==> src/rtl/divider_operand_feeder_if.sv <==
// Operand bus between the producers, the operand feeder and the 8-bit divider.
// The master side drives the producer words and the divider acknowledges.
interface divider_operand_feeder_if #(
  parameter int W     = 8,
  parameter int DEPTH = 4
);
  localparam int LW = $clog2(DEPTH + 1);

  logic [W-1:0]  a_data;
  logic          a_valid;
  logic          a_ready;
  logic [W-1:0]  b_data;
  logic          b_valid;
  logic          b_ready;
  logic [W-1:0]  dividend_data;
  logic          dividend_valid;
  logic          dividend_ready;
  logic [W-1:0]  divisor_data;
  logic          divisor_valid;
  logic          divisor_ready;
  logic [LW-1:0] level;
  logic [15:0]   pairs_sent;
  logic          dz_seen;

  modport master (
    output a_data, a_valid, b_data, b_valid, dividend_ready, divisor_ready,
    input  a_ready, b_ready, dividend_data, dividend_valid,
           divisor_data, divisor_valid, level, pairs_sent, dz_seen
  );

  modport slave (
    input  a_data, a_valid, b_data, b_valid, dividend_ready, divisor_ready,
    output a_ready, b_ready, dividend_data, dividend_valid,
           divisor_data, divisor_valid, level, pairs_sent, dz_seen
  );
endinterface

==> src/rtl/divider_operand_feeder.sv <==
// Dual operand FIFO that pairs dividend and divisor heads for the divider and
// retires a pair only on the divider's post-capture acknowledge pulse.
module divider_operand_feeder #(
  parameter int W     = 8,
  parameter int DEPTH = 4
) (
  input  logic                     clk,
  input  logic                     arst,
  divider_operand_feeder_if.slave  bus
);
  localparam int PW = (DEPTH > 1) ? $clog2(DEPTH) : 1;
  localparam int CW = $clog2(DEPTH + 1);
  localparam logic [CW-1:0] CNT_FULL = CW'(DEPTH);

  logic [W-1:0]  mem_a_q [DEPTH];
  logic [W-1:0]  mem_b_q [DEPTH];
  logic [PW-1:0] wr_a_q, wr_a_d, rd_a_q, rd_a_d;
  logic [PW-1:0] wr_b_q, wr_b_d, rd_b_q, rd_b_d;
  logic [CW-1:0] cnt_a_q, cnt_a_d, cnt_b_q, cnt_b_d;
  logic [15:0]   sent_q, sent_d;
  logic          dz_q, dz_d;

  logic          a_ready, b_ready, pair_valid;
  logic          push_a, push_b, ack;
  logic [W-1:0]  head_a, head_b;

  // Readiness and validity come only from registered counts, so the divider's
  // acknowledge never reaches a ready or valid combinationally.
  assign a_ready    = (cnt_a_q != CNT_FULL) && !arst;
  assign b_ready    = (cnt_b_q != CNT_FULL) && !arst;
  assign pair_valid = (cnt_a_q != '0) && (cnt_b_q != '0) && !arst;

  assign push_a = bus.a_valid && a_ready;
  assign push_b = bus.b_valid && b_ready;
  assign ack    = bus.dividend_ready && bus.divisor_ready && pair_valid;

  assign head_a = mem_a_q[rd_a_q];
  assign head_b = mem_b_q[rd_b_q];

  always_comb begin
    wr_a_d  = wr_a_q;
    rd_a_d  = rd_a_q;
    cnt_a_d = cnt_a_q;
    wr_b_d  = wr_b_q;
    rd_b_d  = rd_b_q;
    cnt_b_d = cnt_b_q;
    sent_d  = sent_q;
    dz_d    = dz_q;

    if (push_a) wr_a_d = wr_a_q + PW'(1);
    if (push_b) wr_b_d = wr_b_q + PW'(1);
    if (ack) begin
      rd_a_d = rd_a_q + PW'(1);
      rd_b_d = rd_b_q + PW'(1);
      sent_d = sent_q + 16'd1;
      if (head_b == '0) dz_d = 1'b1;
    end

    // A simultaneous push and pop leaves the count unchanged.
    if (push_a && !ack)      cnt_a_d = cnt_a_q + CW'(1);
    else if (!push_a && ack) cnt_a_d = cnt_a_q - CW'(1);
    if (push_b && !ack)      cnt_b_d = cnt_b_q + CW'(1);
    else if (!push_b && ack) cnt_b_d = cnt_b_q - CW'(1);
  end

  always_ff @(posedge clk) begin
    if (arst) begin
      wr_a_q  <= '0;
      rd_a_q  <= '0;
      cnt_a_q <= '0;
      wr_b_q  <= '0;
      rd_b_q  <= '0;
      cnt_b_q <= '0;
      sent_q  <= '0;
      dz_q    <= 1'b0;
    end else begin
      wr_a_q  <= wr_a_d;
      rd_a_q  <= rd_a_d;
      cnt_a_q <= cnt_a_d;
      wr_b_q  <= wr_b_d;
      rd_b_q  <= rd_b_d;
      cnt_b_q <= cnt_b_d;
      sent_q  <= sent_d;
      dz_q    <= dz_d;
    end
  end

  // Storage carries no reset; stale words are unreachable once counts clear.
  always_ff @(posedge clk) begin
    if (push_a) mem_a_q[wr_a_q] <= bus.a_data;
    if (push_b) mem_b_q[wr_b_q] <= bus.b_data;
  end

  assign bus.a_ready        = a_ready;
  assign bus.b_ready        = b_ready;
  assign bus.dividend_data  = head_a;
  assign bus.divisor_data   = head_b;
  assign bus.dividend_valid = pair_valid;
  assign bus.divisor_valid  = pair_valid;
  assign bus.level          = (cnt_a_q < cnt_b_q) ? cnt_a_q : cnt_b_q;
  assign bus.pairs_sent     = sent_q;
  assign bus.dz_seen        = dz_q;
endmodule

==> src/flat_wrapper.sv <==
// flat-port wrapper written by rule: the top's interface ports become plain ports
module divider_operand_feeder_flat 
#(
  parameter int W     = 8,
  parameter int DEPTH = 4
)
  (clk, arst, bus_a_data, bus_a_valid, bus_b_data, bus_b_valid, bus_dividend_ready, bus_divisor_ready, bus_a_ready, bus_b_ready, bus_dividend_data, bus_dividend_valid, bus_divisor_data, bus_divisor_valid, bus_level, bus_pairs_sent, bus_dz_seen);
  divider_operand_feeder_if #(.W(W), .DEPTH(DEPTH)) bus_i ();
  input  logic clk;
  input  logic arst;
  input wire logic [$bits(bus_i.a_data)-1:0] bus_a_data;
  input wire logic [$bits(bus_i.a_valid)-1:0] bus_a_valid;
  input wire logic [$bits(bus_i.b_data)-1:0] bus_b_data;
  input wire logic [$bits(bus_i.b_valid)-1:0] bus_b_valid;
  input wire logic [$bits(bus_i.dividend_ready)-1:0] bus_dividend_ready;
  input wire logic [$bits(bus_i.divisor_ready)-1:0] bus_divisor_ready;
  output wire logic [$bits(bus_i.a_ready)-1:0] bus_a_ready;
  output wire logic [$bits(bus_i.b_ready)-1:0] bus_b_ready;
  output wire logic [$bits(bus_i.dividend_data)-1:0] bus_dividend_data;
  output wire logic [$bits(bus_i.dividend_valid)-1:0] bus_dividend_valid;
  output wire logic [$bits(bus_i.divisor_data)-1:0] bus_divisor_data;
  output wire logic [$bits(bus_i.divisor_valid)-1:0] bus_divisor_valid;
  output wire logic [$bits(bus_i.level)-1:0] bus_level;
  output wire logic [$bits(bus_i.pairs_sent)-1:0] bus_pairs_sent;
  output wire logic [$bits(bus_i.dz_seen)-1:0] bus_dz_seen;
  assign bus_i.a_data = bus_a_data;
  assign bus_i.a_valid = bus_a_valid;
  assign bus_i.b_data = bus_b_data;
  assign bus_i.b_valid = bus_b_valid;
  assign bus_i.dividend_ready = bus_dividend_ready;
  assign bus_i.divisor_ready = bus_divisor_ready;
  assign bus_a_ready = bus_i.a_ready;
  assign bus_b_ready = bus_i.b_ready;
  assign bus_dividend_data = bus_i.dividend_data;
  assign bus_dividend_valid = bus_i.dividend_valid;
  assign bus_divisor_data = bus_i.divisor_data;
  assign bus_divisor_valid = bus_i.divisor_valid;
  assign bus_level = bus_i.level;
  assign bus_pairs_sent = bus_i.pairs_sent;
  assign bus_dz_seen = bus_i.dz_seen;
  divider_operand_feeder #(.W(W), .DEPTH(DEPTH)) u_core (.clk(clk), .arst(arst), .bus(bus_i));
endmodule
==> config.mk <==
export PLATFORM = asap7
export DESIGN_NAME = divider_operand_feeder_flat
export DESIGN_NICKNAME = d
export VERILOG_FILES = /design/src/rtl/divider_operand_feeder_if.sv /design/src/rtl/divider_operand_feeder.sv /design/src/flat_wrapper.sv
export SDC_FILE = /design/constraint.sdc
export NUM_CORES = 1
export LEC_CHECK = 0
export CAP_MARGIN = 0
export CORE_ASPECT_RATIO = 0.6
export CORE_MARGIN = 1
export CORE_UTILIZATION = 38
export CORNER = WC
export CTS_BUF_LIST = BUFx8_ASAP7_75t_R
export DETAILED_ROUTE_END_ITERATION = 10
export DONT_BUFFER_PORTS = 1
export SLEW_MARGIN = 20
export SYNTH_ARGS = -nofsm -noshare
export SYNTH_HDL_FRONTEND = slang
export SYNTH_SLANG_ARGS = --single-unit
==> constraint.sdc <==
# times in ps, capacitances in fF
create_clock -name clk -period 1135 [get_ports clk]
set_input_delay 56.75 -clock clk [delete_from_list [all_inputs] [get_ports clk]]
set_output_delay 56.75 -clock clk [all_outputs]
set_load 0.5 [all_outputs]
; ---- After elaboration in Yosys (flattened, before gate mapping)
; Memories as Yosys holds them, arrays and structs flattened. A register that Yosys moved wholly into a read port is not among the register bits.
; Index checks and enable logic that the tools add are counted.
[classes]
order_cmp = 1
add_sub_neg = 9
n_eq_ne = 2
mux = 13
n_reduce_logical = 22
[op_table]
columns = operator, count
row1 = adder 16 x 1 -> 16 bit (second input constant), 1
row2 = two-way mux 3 bit, 5
row3 = logical AND 1 bit, 12
row4 = adder 2 x 1 -> 2 bit (second input constant), 4
row5 = logical NOT 8 bit, 1
row6 = two-way mux 2 bit, 4
row7 = adder 3 x 1 -> 3 bit (second input constant), 2
row8 = != test 3 bit (second input constant), 2
row9 = nonzero test 3 bit, 2
row10 = subtractor 3 x 1 -> 3 bit (second input constant), 2
row11 = logical NOT 1 bit, 4
row12 = two-way mux 1 bit, 4
row13 = nonzero test 2 bit, 2
row14 = less-than comparator 3 bit, 1
row15 = AND reduction 2 bit, 1
[totals]
ram_bits = 64
mem_count = 2
reg_bits = 31
wordCells = 57
output_inout_bits = 40
[mem_list]
columns = name, words, width, rd, rd_clocked_by_memory_dff, wr, line_no
row1 = u_core.mem_a_q, 4, 8, 1, 1, 1, divider_operand_feeder.sv:15  ; logic [W-1:0] mem_a_q [DEPTH];
row2 = u_core.mem_b_q, 4, 8, 1, 1, 1, divider_operand_feeder.sv:16  ; logic [W-1:0] mem_b_q [DEPTH];

; ---- Depth between registers and ports, before layout
; Gate-level depths: netlist (run 1).
[logic_depth]
depth_word = 7
depth_mapped = 9

; ---- Worst setup path before layout (run 1)
; No wires, ideal clock.
[synth_timing]
kind = flip-flop to flip-flop
from = register u_core.cnt_a_q[1]
to = register u_core.cnt_a_q[2]
required_ps = 1105.3
setup_slack_ps = 595.6
setup_time_ps = 29.7
synth_period_minus_slack_ps = 539.4
stages_incl_launch_ff = 9
t_arrival_ps = 509.8
path_cell_list = DFFHQNx1 -> AO33x2 -> OR3x2 -> BUFx6f -> AND2x2 -> FAx1 -> NOR3x1 -> OR4x2 -> NAND2x2
[synth_via]
elab_chain_len = 7
word_cells_on_any_way = 16
cone_classes = add/sub: 2 / eq/ne: 1 / mux: 2 / reduce/logical: 11
[synth_lines]
columns = item, line_no
row1 = "start, declared", divider_operand_feeder.sv:19  ; logic [CW-1:0] cnt_a_q, cnt_a_d, cnt_b_q, cnt_b_d;
row2 = "start signal, assigned", divider_operand_feeder.sv:79  ; cnt_a_q <= cnt_a_d;
row3 = "parallel branches: the longest is 7 deep, another holds subtractor 3 x 1 -> 3 bit", n/a
; Parallel ways; which one is timed is not known. The select of a mux whose other input is x is not followed.
; A chain may end at the register's enable or synchronous reset.

; ---- Worst setup path in the final report (run 1)
; Same ends and word-level chain as after synthesis.

==> results of run 1 <==
[synthesized netlist by cell type, drive strengths merged]
master	instances
NAND2	34
OA21	9
OAI21	4
OA211	21
OR3	7
FA	1
AO21	98
INV	63
XNOR2	13
OR2	9
XOR2	1
BUF	31
NOR2	74
MAJ	1
AND4	1
OR5	5
NAND3	2
AO33	1
OR4	9
AND2	18
OAI22	2
DFFHQN	99
AOI21	2
AND3	24
NOR3	2
[cell usage in the layout (no fill, tap or decap), types with 5 or more instances in the layout]
master / instances
AO21x1: 98
DFFHQNx1: 97
NOR2x1: 74
INVx1: 63
NAND2x1: 33
AND3x1: 22
OA211x2: 21
AND2x2: 18
BUFx2: 18
BUFx8: 11
OA21x2: 9
XNOR2x2: 9
OR4x1: 7
OR3x1: 6
OR2x2: 5
[worst max-delay path by stage]
stage	startpoint	end	slack, ps	depth (start not counted)
after global placement	u_core.cnt_a_q[1]	u_core.cnt_a_q[2]	581	7
final	u_core.cnt_a_q[1]	u_core.cnt_a_q[2]	577	7
after global routing	u_core.cnt_a_q[2]	u_core.cnt_a_q[2]	560	7
after CTS	u_core.cnt_a_q[1]	u_core.cnt_a_q[2]	578	7
after floorplan	u_core.cnt_a_q[1]	u_core.cnt_a_q[2]	596	8
after detailed placement	u_core.cnt_a_q[1]	u_core.cnt_a_q[2]	575	7
[stage by stage]
| step | total power [uW] | instances | cell area (sq um) | hold slack (ps) | util, % |
|---|---|---|---|---|---|
| 5_1_grt | 235 | 608 | 70.5 | 1.16 | 41.3 |
| 2_1_floorplan | 169 | 531 | 67.0 | 69.5 | - |
| 6_report | 227 | 608 | 70.5 | 7.44 | 41.3 |
| 4_1_cts | 228 | 608 | 70.5 | 4.22 | 41.3 |
| 3_3_place_gp | 172 | 575 | 66.7 | 52.6 | 39.1 |
| 3_5_place_dp | 173 | 575 | 66.7 | 52.8 | 39.1 |
[timing repair]
item / CTS / global route
hold endpoints to repair: 64 / 0
setup buffers: 0 / 0
hold buffers: 17 / 0
[sequential cells by signal (all words and copies together) (netlist names), named ones only]
register	flops
u_core.mem_a_q	32
u_core.mem_b_q	32
u_core.bus.pairs_sent	16
u_core.cnt_a_q	3
u_core.cnt_b_q	3
u_core.rd_a_q	2
u_core.rd_b_q	2
u_core.wr_a_q	2
u_core.wr_b_q	2
u_core.bus.dz_seen	1
[cells by family (layout without fill, tap and decap cells)]
| group | count (synthesis) | count (layout) |
|---|---|---|
| AOI/OAI and AO/OA | 137 | 137 |
| adders and majority gates | 2 | 2 |
| DFF | 99 | 99 |
| buffers and inverters | 94 | 97 |
| xor gates and xnor gates | 14 | 14 |
| and+or+nand+nor | 185 | 185 |
[per-layer routing]
metal / up-vias / routed length [microns]
M1: 1722 / -
M2: 2171 / 545
M3: 246 / 467
M4: 52 / 129
M5: 0 / 41
M6: 0 / 0
M7: - / 0
[final cells by class]
cell class	instances	area, sq um
timing repair buffer	18	1.31
tap	74	2.16
clock buffer	11	1.92
clock inverter	5	0.627
fill	818	100
multi-input combinational	338	32.8
inverter	63	2.76
sequential	99	28.9
[where the power goes]
part	leakage [uW]	total, uW	internal [uW]	switching [uW]
clock	0.0428	55.8	27.5	28.3
sequential	0.288	124	110	13.1
combinational	0.503	47.5	28.3	18.7
total	0.834	227	166	60.1
[worst register-to-register path, stage by stage, from the launching register on]
cell and delay [ps]:
DFFHQNx1 118, AO33x2 93, OR3x2 89, AND2x2 52, FAx1 47, NOR3x1 43, OR4x2 81, NAND2x2 18
==> metrics.md, run 1 <==
| Metric | Value |
|---|---|
| Status | `finished, final reports clean` |
| Setup CP Type | `flip-flop to flip-flop` |
| Clock skew | `4.33 ps` |
| R2R Setup Slk | `577 ps` |
| Root Driver | `BUFx8` |
| Largest family of logic cells by synthesized area | `simple AND/OR/NAND/NOR gates` |
| Fin crit period | `558 ps` |
| Vias in the first global route | `3860` |
| Count of cell types in the netlist | `35` |
| Number of diodes | `0` |
| Worst setup EP type | `flip-flop` |
| DR vias | `4191` |
| Fin Setup TNS | `0 ps` |
| H-tree depth | `3` |
| P&R area growth vs syn | `5.23%` |
| Cells after synthesis | `531` |
| DR pass1 iterations | `4` |
| # DRC | `0` |
| Clock Sink Count | `99` |
| CTS resizes | `0` |
| Final Hold Fails | `0` |
| Yosys top cell area share | `43.1%` |
| CP max stage delay | `118 ps` |
| M3 Use GR | `10.5%` |
| HPWL Detailed | `823 microns` |
| Yosys warns | `1` |
| Initial core utilization | `39.3%` |
| Dominant cells by area after synthesis | `DFFHQNx1, AO21x1, NOR2x1` |
| Crit path max-delay family | `simple AND/OR/NAND/NOR gates` |
| Die Wd | `19.1 microns` |
| Top-level port count | `62` |
| Sequential area share after synthesis | `43.1%` |
| Fin crit share | `49.1%` |
| M4 GRT Util | `3.72%` |
| Final WL | `1.18 mm` |
| Net Count, Synth | `554` |
| Synthesized flop and latch total | `99` |
| Die height | `12.3 microns` |
| M2 usage | `15.6%` |
| Worst skew pair latency | `78 ps` |
| Reg-to-Reg End | `u_core.cnt_a_q[2]` |
| Slew at the pin with the worst max-slew slack | `230 ps` |
| Adder-cell area share of the yosys netlist | `0.501%` |
| Slew HR | `28.1%` |
| XOR/XNOR Fraction of Synth Area | `3.44%` |
| Slowest-stage cell, CP | `DFFHQNx1` |
| Buf+Inv Stages, Crit Path | `0` |
| Hold path endpoint | `u_core.mem_b_q[3][4]` |
| Worst Hold Class | `primary input to flip-flop` |
| Die area | `235 sq um` |
| CTS max path bufs | `2` |
| Worst Setup Slack, final | `577 ps` |
| R2R cell count | `7` |
| Max-slew violation count | `0` |
| VDD IR-drop max | `0.946 mV` |
| DR vias/cell | `6.89` |
| Hold_sp | `bus_b_data[4]` |
| Proportion of layout cells with a drive suffix above 1 | `21.3%` |
| CP Data Arrival Time | `619 ps` |
| Count of input and output buffers | `0` |
| Initial drt markers | `119` |
| CORE AREA | `170 sq um` |
| Simple-Gate Fraction of Synth Area | `25.5%` |
| Largest net degree at the start of global routing | `33` |
| Worst-path clk slew | `27 ps` |
| Synth Cell Area | `67.0 sq um` |
| Placer congestion estimate | `0.548` |
| Critical path startpoint category | `flip-flop` |
| CTS tree | `built` |
| Worst-path cell chain | `AO33x2 -> OR3x2 -> AND2x2 -> FAx1 -> NOR3x1 -> OR4x2 -> NAND2x2` |
| Std-Cell Rows | `37` |
| Mean routed wirelength per cell | `1.95 microns` |
| WP data required | `1196 ps` |
| Critical R2R Launch | `u_core.cnt_a_q[1]` |
| ANT nets after route | `0` |
| Compound-gate portion of the synthesized area | `19.5%` |
| RSZ-0062 raised after global routing | `no` |
| CP max FO | `13` |
| Mean Syn Cell Area | `0.126 sq um` |
| Cell count of the worst hold path | `2` |
| Total GRT Usage | `6.38%` |
| Grt total ovfl | `0` |
| GRT Max-Usage Layer | `M2` |
| Worst slack, placed | `575 ps` |
| Leading area contributor after synthesis | `DFFHQNx1` |
| Final setup viols | `0` |
| Max-cap violations | `0` |
| Nets | `552` |
| Pleak | `0.834 uW` |
| First-pass GRT wire length | `1.89 mm` |
| Fmax | `1790 MHz` |
| PwrDens | `3220 nW/um^2` |
| CTS Buf Count | `9` |
No activity file was read; power rests on OpenSTA's default activity.
==> run 2: changes to the inputs <==
Settings changed: ABC_AREA set to 1.
Clock period 1135 ps to 548 ps, I/O delays scaled along.
==> metrics.md, run 2 <==
| Metric | Value |
|---|---|
| Comb power frac | `22.4%` |
| Slew at the pin with the worst max-slew slack | `218 ps` |
| Final setup viols | `0` |
| HPWL Detailed | `841 microns` |
| ANT nets after route | `0` |
| Int Pwr | `339 uW` |
| DR vias/cell | `6.62` |
| Buf+Inv Stages, Crit Path | `1` |
| Final WL | `1.20 mm` |
| Fin Setup TNS | `0 ps` |
| Most frequent cells in the layout | `AO21x1, DFFHQNx1, NOR2x1` |
| CTS tree | `built` |
| VDD IR-drop max | `1.77 mV` |
| Crit path max-delay family | `simple AND/OR/NAND/NOR gates` |
| Synth Cell Area | `69.3 sq um` |
| Mean Syn Cell Area | `0.130 sq um` |
| Worst setup EP type | `flip-flop` |
| Ys flop type | `DFFHQNx1` |
| Slew HR | `32.0%` |
| P&R area growth vs syn | `8.50%` |
| Most common cell after layout, fill and taps aside | `AO21x1` |
| Inst Count DP | `592` |
| Max-slew violation count | `0` |
| Worst-path clk slew | `29 ps` |
| Post-CTS setup buffers | `0` |
| Proportion of layout cells with a drive suffix above 1 | `19.7%` |
| Top-level port count | `62` |
| CP max FO | `16` |
| Root Driver | `BUFx8` |
| Fin crit period | `502 ps` |
| Die Wd | `19.4 microns` |
| Worst Hold Class | `primary input to flip-flop` |
| DR vias | `4365` |
| Critical path startpoint category | `flip-flop` |
| Ys async rst share | `0%` |
| Switching part of the total | `27.5%` |
| Yosys warns | `1` |
| Synthesized flop and latch total | `99` |
| PwrDens | `6230 nW/um^2` |
| M4 wire length | `95 microns` |
| Placer congestion estimate | `0.528` |
| Synth top cells by count | `AO21x1, DFFHQNx1, NOR2x1` |
| WP data required | `625 ps` |
| Cells after synthesis | `534` |
| Sequential share of power | `53.0%` |
| Die height | `12.5 microns` |
| Initial drt markers | `115` |
| Initial core utilization | `38.9%` |
| Tot Pwr | `468 uW` |
| CTS max path bufs | `2` |
| CP Data Arrival Time | `578 ps` |
| Wire length on M2 | `556 microns` |
| Worst skew pair latency | `80 ps` |
| Total GRT Usage | `6.28%` |
| # DRC | `0` |
| Mean routed wirelength per cell | `1.81 microns` |
| Post-CTS Hold Buffers | `51` |
| Sequential area share after synthesis | `41.6%` |
| First-pass GRT wire length | `1.95 mm` |
| CTS resizes | `0` |
| CTS Buf Count | `9` |
| RSZ-0062 raised after global routing | `no` |
| DR WL M3 | `497 microns` |
| Net Count, Synth | `557` |
| Nets | `601` |
| DR pass1 iterations | `3` |
| Count of cell types in the netlist | `34` |
| Count of input and output buffers | `0` |
| Count leader, synth | `AO21x1` |
| Fmax | `1990 MHz` |
| Setup CP Type | `flip-flop to flip-flop` |
| Leading area contributor after synthesis | `DFFHQNx1` |
| Grt total ovfl | `0` |
| Final cell count without fillers | `659` |
| Max-cap violations | `0` |
| CORE AREA | `178 sq um` |
| Fin crit share | `91.5%` |
| Std-Cell Rows | `38` |
| Clock skew | `5.45 ps` |
| Number of diodes | `0` |
| Final Hold Fails | `0` |
| Slowest-stage cell, CP | `AND3x1` |
| H-tree depth | `3` |
| NetSw | `129 uW` |
| Clock power frac | `24.6%` |
| Yosys top cell area share | `41.6%` |
| Die area | `242 sq um` |
| Clock Sink Count | `99` |
| Vias in the first global route | `4117` |
| Largest net degree at the start of global routing | `21` |
| Pleak | `0.852 uW` |
| Status | `finished, final reports clean` |
| Worst-path cell chain | `AND2x2 -> AOI21x1 -> AND2x4 -> AND3x1 -> NOR2x1 -> AO21x1 -> BUFx2` |
| CP max stage delay | `127 ps` |
| Dominant cells by area after synthesis | `DFFHQNx1, AO21x1, NOR2x1` |
[run 2: changes by cell type in the layout (fill, tap and decap cells not counted), sizes merged, moves of 12 or more]
cell | before | now
OA211 | 21 | 1
OAI21 | 4 | 18
XNOR2 | 13 | 1
NOR2 | 74 | 100
AOI21 | 2 | 28
AO21 | 98 | 112
BUF | 29 | 69
[run 2: worst paths after layout]
| kind | from | endpoint | slack [ps] | cells past startpoint |
|---|---|---|---|---|
| setup / recovery | u_core.cnt_a_q[0] | u_core.mem_a_q[0][5] | 46 | 7 |
| hold reg to reg | u_core.bus.pairs_sent[10] | u_core.bus.pairs_sent[10] | 79 | 1 |
| setup reg to reg | u_core.cnt_a_q[0] | u_core.mem_a_q[0][5] | 46 | 7 |
| hold / removal | bus_a_valid | u_core.wr_a_q[0] | 7 | 3 |
[run 2: stage by stage]
step	instance area, sq um	utilization, %	hold WS, ps	setup WS, ps
5_1_grt	75.2	42.2	3.98	26.3
4_1_cts	75.2	42.2	4.89	45.2
3_5_place_dp	69.0	38.7	21.9	65.8
6_report	75.2	42.2	6.62	46.4
2_1_floorplan	69.3	-	40.1	74.1
3_3_place_gp	69.0	38.7	23.1	69.6
[run 2: area by class of cell]
| class | count | area, sq um |
|---|---|---|
| multi-input cells | 358 | 34.9 |
| well taps | 76 | 2.22 |
| fillers | 855 | 103 |
| repair buffers | 59 | 4.37 |
| inverters | 51 | 2.32 |
| flip-flops and latches | 99 | 28.9 |
| clock buffers | 10 | 1.75 |
| clock inverters | 6 | 0.787 |
[run 2: power by group through the flow]
stage / clock network (uW) / registers, uW / logic (uW)
floorplan: 0 / 252 / 88.1
global placement: 0 / 254 / 90.1
detailed placement: 0 / 254 / 90.8
CTS: 118 / 248 / 105
global route: 123 / 250 / 111
finish: 115 / 248 / 105
[run 2: logic make-up after synthesis]
logic type / after synthesis / share of synthesized area [%]
AO/OA/AOI/OAI: 174 / 24.9
XOR/XNOR: 1 / 0.252
adder cells (fa/ha/maj): 1 / 0.294
buffers and inverters: 77 / 8.03
flip-flops: 99 / 41.6
AND/OR/NAND/NOR: 182 / 24.9
[run 2: per-layer routing]
metal  part of all wire [%]  global-route usage, %
M2                       46                   15.2
M3                       42                   10.8
M4                      7.9                   2.93
M5                      3.9                   1.99
M6                        0                      0
M7                        0                      0
[run 2: worst min-delay path, cell delays in order]
cell and delay (ps):
BUFx2 26, AO21x1 31, AND3x1 24
==> run 3: changes to the inputs <==
Settings changed: ABC_AREA 1 to unset, CTS_BUF_LIST BUFx8_ASAP7_75t_R to unset, GPL_ROUTABILITY_DRIVEN set to 0.
==> metrics.md, run 3 (synthesized netlist as in run 1, its figures left out) <==
| Metric | Value |
|---|---|
| Largest net degree at the start of global routing | `33` |
| First-pass GRT wire length | `2.05 mm` |
| Slew at the pin with the worst max-slew slack | `232 ps` |
| RSZ-0062 raised after global routing | `no` |
| CTS resizes | `0` |
| Root Driver | `BUFx4` |
| Vias in the first global route | `4322` |
| Initial drt markers | `75` |
| CTS Buf Count | `9` |
| Fin Setup TNS | `0 ps` |
| R2R cell count | `8` |
| Hold path endpoint | `u_core.wr_a_q[1]` |
| CTS max path bufs | `2` |
| H-tree depth | `3` |
| Slew HR | `27.4%` |
| Worst-path clk slew | `46 ps` |
| WP data required | `625 ps` |
| VDD IR-drop max | `1.64 mV` |
| Die Wd | `19.1 microns` |
| ANT nets after route | `0` |
| Critical R2R Launch | `u_core.cnt_a_q[0]` |
| Slowest-stage cell, CP | `DFFHQNx1` |
| Post-Place Cell Area | `67.8 sq um` |
| HPWL Detailed | `851 microns` |
| Total GRT Usage | `6.79%` |
| Nets | `619` |
| Max-cap violations | `0` |
| Critical path startpoint category | `flip-flop` |
| Number of diodes | `0` |
| Max-slew violation count | `0` |
| Top-level port count | `62` |
| DR vias | `4509` |
| Proportion of layout cells with a drive suffix above 1 | `30.1%` |
| Mean routed wirelength per cell | `1.84 microns` |
| Status | `finished, final reports clean` |
| Clock skew | `7.16 ps` |
| CP Data Arrival Time | `565 ps` |
| Count of input and output buffers | `0` |
| Final design utilization | `44.1%` |
| CORE AREA | `170 sq um` |
| CTS tree | `built` |
| Pleak | `0.909 uW` |
| Fmax | `2050 MHz` |
| Initial core utilization | `39.3%` |
| Final WL | `1.24 mm` |
| Die height | `12.3 microns` |
| DR pass1 iterations | `3` |
| Tot Pwr | `480 uW` |
| Final Hold Fails | `0` |
| Hold_sp | `bus_a_valid` |
| CP max stage delay | `89 ps` |
| P&R area growth vs syn | `12.3%` |
| Final setup viols | `0` |
| Die area | `235 sq um` |
| Worst Setup Slack, final | `59.9 ps` |
| Setup CP Type | `flip-flop to flip-flop` |
| Fin crit period | `488 ps` |
| Clock Sink Count | `99` |
| Worst skew pair latency | `98 ps` |
| Std-Cell Rows | `37` |
| Cell count of the worst hold path | `3` |
| Worst setup EP type | `flip-flop` |
| Most common cell after layout, fill and taps aside | `AO21x1` |
| Grt total ovfl | `0` |
| Worst slack, placed | `67.3 ps` |
| Worst-path cell chain | `BUFx2 -> NAND2x1 -> OA211x2 -> AND2x2 -> FAx1 -> NOR3x1 -> OR4x2 -> NAND2x2` |
| Fin crit share | `89.1%` |
| CP max FO | `10` |
| DR vias/cell | `6.68` |
| Most frequent cells in the layout | `AO21x1, DFFHQNx1, BUFx2` |
| PwrDens | `6380 nW/um^2` |
| R2R Setup Slk | `60 ps` |
| Worst Hold Class | `primary input to flip-flop` |
| # DRC | `0` |
| Reg-to-Reg End | `u_core.cnt_a_q[2]` |
| Final Cell Area | `75.2 sq um` |
## run 3: worst max-delay path: cells and delay by family (launching register included)
kind / cells / cell delay, ps
AOI/OAI and AO/OA: 1 / 74
adders and majority gates: 1 / 49
buffers and inverters: 1 / 47
DFF: 1 / 89
and+or+nand+nor: 5 / 206
## run 3: layout make-up
class | instances | area (sq um)
clock buffer | 12 | 1.76
clock inverter | 4 | 0.627
fill | 843 | 95.3
inverter | 63 | 2.76
multi-input combinational | 338 | 32.8
sequential | 99 | 28.9
tap | 74 | 2.16
timing repair buffer | 85 | 6.21
## run 3: worst max-delay path by stage
stage / start / to / depth (start not counted)
after floorplan: u_core.cnt_a_q[1] / u_core.cnt_a_q[2] / 8
after global placement: u_core.cnt_a_q[1] / u_core.cnt_a_q[2] / 8
after detailed placement: u_core.cnt_a_q[1] / u_core.cnt_a_q[2] / 8
after CTS: u_core.cnt_a_q[0] / u_core.cnt_a_q[2] / 8
after global routing: u_core.cnt_a_q[0] / u_core.cnt_a_q[2] / 8
final: u_core.cnt_a_q[0] / u_core.cnt_a_q[2] / 8
## run 3: repair_timing
action                                  in CTS  in global routing
hold buffers                                68                  0
setup buffers                                0                  0
endpoints found under the hold margin       79                  0
endpoints found under the setup margin       0                  0
## run 3: layer usage
metal | routed length, microns | track usage (%)
M2 | 553 | 16.1
M3 | 529 | 12.2
M4 | 118 | 3.32
M5 | 39 | 1.75
M6 | 0 | 0
M7 | 0 | 0
## run 3: power breakdown
group,internal [uW],switching (uW)
registers,227,25.7
logic,69.2,44.5
clock network,53.5,59.3
## run 3: metrics by stage
step / cells / hold slack [ps]
global route: 675 / 1.10
finish: 675 / 8.52
floorplan: 531 / 40.1
CTS: 675 / 4.17
global placement: 591 / 23.3
detailed placement: 591 / 23.6
